### src/rtl/data_matrix_mem_access.sv
// LC-3 data matrix memory access: MAR/MDR registers and the memory handshake FSM.
// Define MEM_TIMEOUT_EN to add a bounded wait with a sticky mem_err flag.
module data_matrix_mem_access #(
    parameter int          MEM_LAT_MAX = 16,
    parameter logic [15:0] ERR_DATA    = 16'hDEAD
) (
    input  logic        clk,
    input  logic        rst,
    input  logic [15:0] pc,
    input  logic [15:0] ea,
    input  logic [15:0] bus,
    input  logic        ld_mar,
    input  logic [1:0]  mar_sel,
    input  logic        ld_mdr,
    input  logic        mem_en,
    input  logic        r_w,
    output logic [15:0] mar,
    output logic [15:0] mdr,
    output logic        r,
    output logic        busy,
    output logic        mem_req,
    output logic        mem_we,
    output logic [15:0] mem_addr,
    output logic [15:0] mem_wdata,
    input  logic [15:0] mem_rdata,
    input  logic        mem_ready,
    output logic        mem_err
);

    typedef enum logic [1:0] {
        IDLE = 2'd0,
        REQ  = 2'd1,
        DONE = 2'd2
    } state_t;

    state_t      state, state_nx;
    logic        we_q;
    logic        start;
    logic        mar_open;
    logic        rd_done;
    logic        to_hit;
    logic [15:0] mar_src;

    // A new access may start in DONE too, giving back-to-back 2-cycle accesses.
    assign start    = mem_en && (state != REQ);
    assign mar_open = (state != REQ);
    assign rd_done  = (state == REQ) && mem_ready && !we_q;

`ifdef MEM_TIMEOUT_EN
    localparam logic [15:0] LAT_LAST = 16'(MEM_LAT_MAX - 1);

    logic [15:0] wait_cnt;
    logic        err_q;

    assign to_hit = (state == REQ) && !mem_ready && (wait_cnt == LAT_LAST);

    always_ff @(posedge clk) begin
        if (rst) begin
            wait_cnt <= '0;
        end else if (state != REQ) begin
            wait_cnt <= '0;
        end else if (!mem_ready) begin
            wait_cnt <= wait_cnt + 16'd1;
        end
    end

    always_ff @(posedge clk) begin
        if (rst) begin
            err_q <= 1'b0;
        end else if (to_hit) begin
            err_q <= 1'b1;
        end
    end

    assign mem_err = err_q;
`else
    assign to_hit  = 1'b0;
    assign mem_err = 1'b0;
`endif

    always_ff @(posedge clk) begin
        if (rst) begin
            state <= IDLE;
        end else begin
            state <= state_nx;
        end
    end

    always_comb begin
        state_nx = state;
        unique case (state)
            IDLE: begin
                if (mem_en) begin
                    state_nx = REQ;
                end
            end
            REQ: begin
                if (mem_ready || to_hit) begin
                    state_nx = DONE;
                end
            end
            DONE: begin
                state_nx = mem_en ? REQ : IDLE;
            end
            default: begin
                state_nx = IDLE;
            end
        endcase
    end

    always_ff @(posedge clk) begin
        if (rst) begin
            we_q <= 1'b0;
        end else if (start) begin
            we_q <= r_w;
        end
    end

    always_comb begin
        mar_src = bus;
        unique case (1'b1)
            (mar_sel == 2'b00): mar_src = pc;
            (mar_sel == 2'b01): mar_src = ea;
            mar_sel[1]:         mar_src = bus;
            default:            mar_src = bus;
        endcase
    end

    always_ff @(posedge clk) begin
        if (rst) begin
            mar <= '0;
        end else if (ld_mar && mar_open) begin
            mar <= mar_src;
        end
    end

    // Read return data has priority; ld_mdr only lands while idle.
    always_ff @(posedge clk) begin
        if (rst) begin
            mdr <= '0;
        end else if (rd_done) begin
            mdr <= mem_rdata;
        end else if (to_hit && !we_q) begin
            mdr <= ERR_DATA;
        end else if (ld_mdr && (state == IDLE)) begin
            mdr <= bus;
        end
    end

    assign busy      = (state != IDLE);
    assign r         = (state == DONE);
    assign mem_req   = (state == REQ);
    assign mem_we    = (state == REQ) && we_q;
    assign mem_addr  = mar;
    assign mem_wdata = mdr;

endmodule

### config.mk
export PLATFORM = asap7
export DESIGN_NAME = data_matrix_mem_access
export DESIGN_NICKNAME = d
export VERILOG_FILES = /design/src/rtl/data_matrix_mem_access.sv
export SDC_FILE = /design/constraint.sdc
export NUM_CORES = 1
export LEC_CHECK = 0
export ABC_AREA = 1
export BUFFER_PORTS_ARGS = -buffer_cell BUFx2_ASAP7_75t_R
export CORE_MARGIN = 2
export CORE_UTILIZATION = 52
export CORNER = BC
export DETAILED_ROUTE_END_ITERATION = 16
export PLACE_DENSITY = 0.95
export SYNTH_ARGS = -nofsm -noshare
export SYNTH_HDL_FRONTEND = slang
export SYNTH_SLANG_ARGS = --single-unit
### constraint.sdc
# times in ps, capacitances in fF
create_clock -name clk -period 320 [get_ports clk]
set_input_delay 64 -clock clk [delete_from_list [all_inputs] [get_ports clk]]
set_output_delay 64 -clock clk [all_outputs]
set_load 2 [all_outputs]
==> impl_metrics.yaml, run 1 <==
logic_synthesis:
  netlist.area_leader.share: 0.272
  synth_cell_types: 24
  synth-seq-cells: 35
  synth_common_cells: "INVx1 (99), AOI21x1 (47), BUFx2 (44), DFFHQNx1 (35), NAND2x1 (20)"
  ys_seq_area_frac: 0.272
  syn_area_per_cell_sq_um: 0.107
  yosysMostFrequentCell: "INVx1"
  synth_nets: 424
  syn_inst: 351
  synth_area_leaders: "DFFHQNx1 (27%), AOI21x1 (15%), INVx1 (12%)"
  syn-cell-area_sq_um: 37.6
  synth_ff_type: "DFFHQNx1"
  yosysTopAreaCell: "DFFHQNx1"
  async_flop_share: 0
  yosys_warnings: 1
floorplanning:
  start_util: 0.551
  ios: 142
  dieArea_sq_um: 156
  fp-row-count: 30
  die_w_microns: 12.5
  coreArea_sq_um: 68.2
  die_h_microns: 12.5
status:
  status: "complete, no violations"
clock_network:
  clock_path_buffers: 2
  htreeDepth: 2
  cts_tree: "done"
  postCtsSetupRepairBufs: 0
  insertion_delay_ps: 37
  cts_root_buffer: "BUFx2"
  numClockSinks: 35
  postCtsHoldBufs: 0
  cts_resized: 0
  path_clk_slew_ps: 26
  cts_buffers: 5
flow_run:
  maxCapViolCount: 0
timing:
  fmax_mhz: 3810
  tightest_slew_ps: 140
  setup_viol: 0
  min_period_ps: 263
  min_period_over_period: 0.821
  rsz0062_at_grt: "no"
  skew_ps: 2.68
  setup_tns_ps: 0
  slew_violations: 0
  hold_viol: 0
  slew_headroom: 0.563
worst_hold_path:
  min_to: "mdr[4]"
  hp-start: "mem_rdata[4]"
  hold-path-cell-count: 3
  hp-class: "input port to flip-flop"
finish:
  layout-drive-gt1-share: 0.427
  ff_latch_area_sq_um: 10.2
  fill_cells: 393
  area_growth_pct: 22.1
  finalNetCount: 520
  multi_input_area_sq_um: 18.6
  diodes: 0
  fin_cells: 507
detailed_routing:
  vias_per_cell: 5.92
  drt_wl_total_microns: 983
  route.top_layer_used: "M5"
  m4_wirelength_microns: 143
  post-route-drc-count: 0
  drtAntennaViolNets: 0
  dr.pass1.iters: 4
  wl_m2_microns: 311
  wl_per_cell_microns: 1.94
  m3WireLength_microns: 422
  via_count: 3001
  drt_iter0_drc: 94
power_and_ir_drop:
  vdd_drop_max_uv: 2600
  comb_power_share: 0.390
  total_power_uw: 448
  p_int_uw: 284
  switching_share: 0.365
  p_per_area_nw_per_um2: 9760
  p_leak_uw: 0.0235
  p_switching_uw: 164
  power_frac_seq: 0.423
  clkPwrFrac: 0.186
global_route:
  track_usage: 0.0756
  grt_pass1_vias: 3057
  grt-ovfl-total: 0
  grt_max_degree: 32
  grt_pass1_wl_microns: 1510
critical_path:
  path_class: "flip-flop to flip-flop"
  crit_arrival_ps: 292
  critPathLaunch: "state[0]"
  reg2reg_from: "state[0]"
  reg2reg_to: "mar[0]"
  end_kind: "flip-flop"
  critPathLaunchType: "flip-flop"
  worstRegToRegCells: 6
  crit_fanout: 20
  rrSetupSlack_ps: 57
  cp.required_ps: 350
placement:
  port_buffers: 140
  globalplace.congestion: 0.553
  place_inst: 500
  dp_hpwl_microns: 858
[through the flow]
stage               area (sq um)  utilization  worst slack, ps  hold slack, ps
global placement            45.4        0.665             65.4            45.4
CTS                         45.9        0.672             62.4            37.7
finish                      45.9        0.672             57.2            37.7
detailed placement          45.4        0.665             63.4            45.8
floorplan                   37.6            -              122            44.1
global route                45.9        0.672             47.4            37.0
[sequential cells by signal, summed over array words and instances, names as in the netlist]
register,cells
mar,16
mdr,16
state,2
we_q,1
[kinds of logic (layout without fill, tap and decap cells)]
family | after synthesis | in the layout | share of synthesized area
AOI/OAI and AO/OA | 116 | 116 | 0.353
buffers and inverters | 153 | 249 | 0.232
DFF | 35 | 35 | 0.272
other | 1 | 1 | 0.00116
and+or+nand+nor | 46 | 46 | 0.142
[cell usage in the layout (no fill, tap or decap)]
master / n
BUFx2: 146
AND3x1: 2
INVx3: 1
NAND2x2: 2
OA21x2: 19
TIELOx1: 1
OAI21x1: 17
OR2x2: 1
NOR2x1: 3
INVx1: 99
NOR3x1: 14
AOI21x1: 47
DFFHQNx1: 35
OA22x2: 16
NOR2x2: 2
NAND2x1: 20
AO21x1: 16
INVx2: 2
INVx4: 1
AND2x2: 1
NAND3x1: 1
AO22x1: 1
[critical path, stage by stage (launching register included)]
cell and delay, ps:
DFFHQNx1 61, INVx4 13, NAND2x2 34, NAND2x1 64
INVx2 38, OA21x2 23, AOI21x1 9
[power groups by stage]
| stage | combinational, uW | sequential (uW) | clock [uW] |
|---|---|---|---|
| after floorplan | 137 | 194 | 0 |
| after global placement | 174 | 196 | 0 |
| after detailed placement | 176 | 196 | 0 |
| after CTS | 177 | 189 | 84.0 |
| after global routing | 184 | 190 | 88.3 |
| final | 175 | 189 | 83.4 |
[worst max-delay path by stage]
stage | endpoint | slack [ps]
6_report | mar[0] | 57
5_1_grt | mar[15] | 47
4_1_cts | mem_we | 62
3_5_place_dp | mar[7] | 63
3_3_place_gp | mar[5] | 65
2_1_floorplan | mem_we | 122
[routing by layer]
layer | track usage | up-vias
M1 | - | 1238
M2 | 0.140 | 1463
M3 | 0.146 | 215
M4 | 0.0450 | 85
M5 | 0.0400 | 0
M6 | 0 | 0
M7 | 0 | -
[area by class of cell]
class / instances / share of cell area
Clock buffer: 6 / 0.00954
Tap cell: 60 / 0.0381
Timing Repair Buffer: 140 / 0.223
Sequential cell: 35 / 0.223
Tie cell: 1 / 0.000954
Multi-Input combinational cell: 162 / 0.406
Inverter: 102 / 0.0989
Clock inverter: 1 / 0.00159
Note: power is estimated with default switching activity, not from simulation.
==> inputs of run 2 (changes only) <==
Settings changed: CORE_UTILIZATION 52 to 44, PLACE_DENSITY 0.95 to 0.9.
Clock period 320 ps to 220 ps, I/O delays scaled along.
==> impl_metrics.yaml, run 2 (same netlist as run 1, synthesis figures left out) <==
worst_hold_path:
  hp-class: "input port to flip-flop"
  min_to: "mdr[5]"
  hp-start: "mem_rdata[5]"
  hold-path-cell-count: 3
timing:
  whs_ps: 19.0
  min_period_ps: 213
  setup_tns_ps: 0
  slew_headroom: 0.725
  min_period_over_period: 0.967
  setup_viol: 0
  tightest_slew_ps: 88.1
  slew_violations: 0
  skew_ps: 2.49
  hold_viol: 0
  fmax_mhz: 4700
  rsz0062_at_grt: "no"
critical_path:
  end_kind: "output pin"
  crit_chain: "INVx1 > NOR2x2 > BUFx2"
  reg2reg_to: "mdr[15]"
  path_class: "flip-flop to output pin"
  critPathLaunchType: "flip-flop"
  cp.depth: 3
  rrSetupSlack_ps: 33
  crit_buf_inv: 2
  slowest_delay_ps: 57
  crit_arrival_ps: 169
  worstRegToRegCells: 6
  crit_family: "flip-flops"
  cp.required_ps: 176
  cp_slowest_cell: "DFFHQNx1"
  reg2reg_from: "state[0]"
  crit_fanout: 12
floorplanning:
  dieArea_sq_um: 175
  ios: 142
  fp-row-count: 33
  coreArea_sq_um: 81.8
  die_w_microns: 13.2
  die_h_microns: 13.2
  start_util: 0.459
finish:
  final_common_cell: "BUFx2"
  area_growth_pct: 24.4
  diodes: 0
  reg_top3: "mar (16), mdr (16), state (2)"
  layout-drive-gt1-share: 0.436
  finalNetCount: 528
  fill_cells: 466
  final_cell_mix: "BUFx2 (146), INVx1 (99), AOI21x1 (47)"
power_and_ir_drop:
  p_leak_uw: 0.0241
  comb_power_share: 0.400
  p_int_uw: 413
  switching_share: 0.361
  p_switching_uw: 233
  clkPwrFrac: 0.174
  vdd_drop_max_uv: 2900
  power_frac_seq: 0.426
  p_per_area_nw_per_um2: 13800
detailed_routing:
  m4_wirelength_microns: 115
  dr.pass1.iters: 2
  drtAntennaViolNets: 0
  wl_per_cell_microns: 1.94
  vias_per_cell: 5.88
  drt_wl_total_microns: 1010
  wl_m2_microns: 367
  drt_iter0_drc: 32
  via_count: 3055
  m3WireLength_microns: 432
  post-route-drc-count: 0
clock_network:
  numClockSinks: 35
  cts_root_buffer: "BUFx2"
  postCtsHoldBufs: 0
  cts_resized: 0
  cts_buffers: 5
  postCtsSetupRepairBufs: 0
  insertion_delay_ps: 37
  htreeDepth: 2
  cts_tree: "done"
  clock_path_buffers: 2
  path_clk_slew_ps: 23
global_route:
  grt_pass1_vias: 3063
  grt_max_degree: 21
  grt-ovfl-total: 0
  track_usage: 0.0689
  grt_pass1_wl_microns: 1570
placement:
  dp_hpwl_microns: 899
  globalplace.congestion: 0.533
  port_buffers: 140
flow_run:
  maxCapViolCount: 0
status:
  status: "complete, no violations"
==> run 2: changes by cell type in the layout (fill, tap and decap cells not counted), sizes merged <==
cell / delta
BUF: +8
INV: -1
==> run 2: area by class of cell <==
type,instances,area (sq um),share of cell area
clock buffer,6,0.437,0.00936
inverter,102,4.53,0.0970
multi-input combinational,162,18.6,0.398
sequential,35,10.2,0.218
tap,66,1.92,0.0412
tie,1,0.0437,0.000936
timing repair buffer,148,11.0,0.235
==> run 2: worst min-delay path, stage by stage <==
cell	delay, ps
BUFx2	11
OAI21x1	8
AOI21x1	6
==> run 2: worst max path at each step <==
stage	start	endpoint	slack, ps
finish	state[1]	mem_req	7
global route	state[1]	mem_req	0.2
CTS	state[1]	mem_req	7
detailed placement	state[0]	mdr[9]	37
global placement	state[0]	mdr[2]	40
floorplan	state[0]	mem_we	42
==> run 2: metal layers <==
metal,part of all wire,GRT usage
M2,0.36,0.135
M3,0.43,0.128
M4,0.11,0.0381
M5,0.095,0.0383
M6,0,0
M7,0,0
==> run 2: per-stage QoR <==
stage / power [uW] / area [sq um] / std cells / setup slack, ps / utilization
after floorplan: 481 / 37.6 / 351 / 41.6 / -
after global placement: 542 / 46.3 / 514 / 40.4 / 0.566
after detailed placement: 546 / 46.3 / 514 / 37.4 / 0.566
after CTS: 651 / 46.7 / 520 / 7.44 / 0.571
after global routing: 671 / 46.7 / 520 / 0.198 / 0.571
final: 646 / 46.7 / 520 / 7.22 / 0.571
==> run 2: power by group through the flow <==
stage	combinational [uW]	sequential (uW)	clock, uW
final	259	275	112
after floorplan	200	282	0
after detailed placement	261	284	0
after global routing	273	276	122
after global placement	258	284	0
after CTS	262	275	114
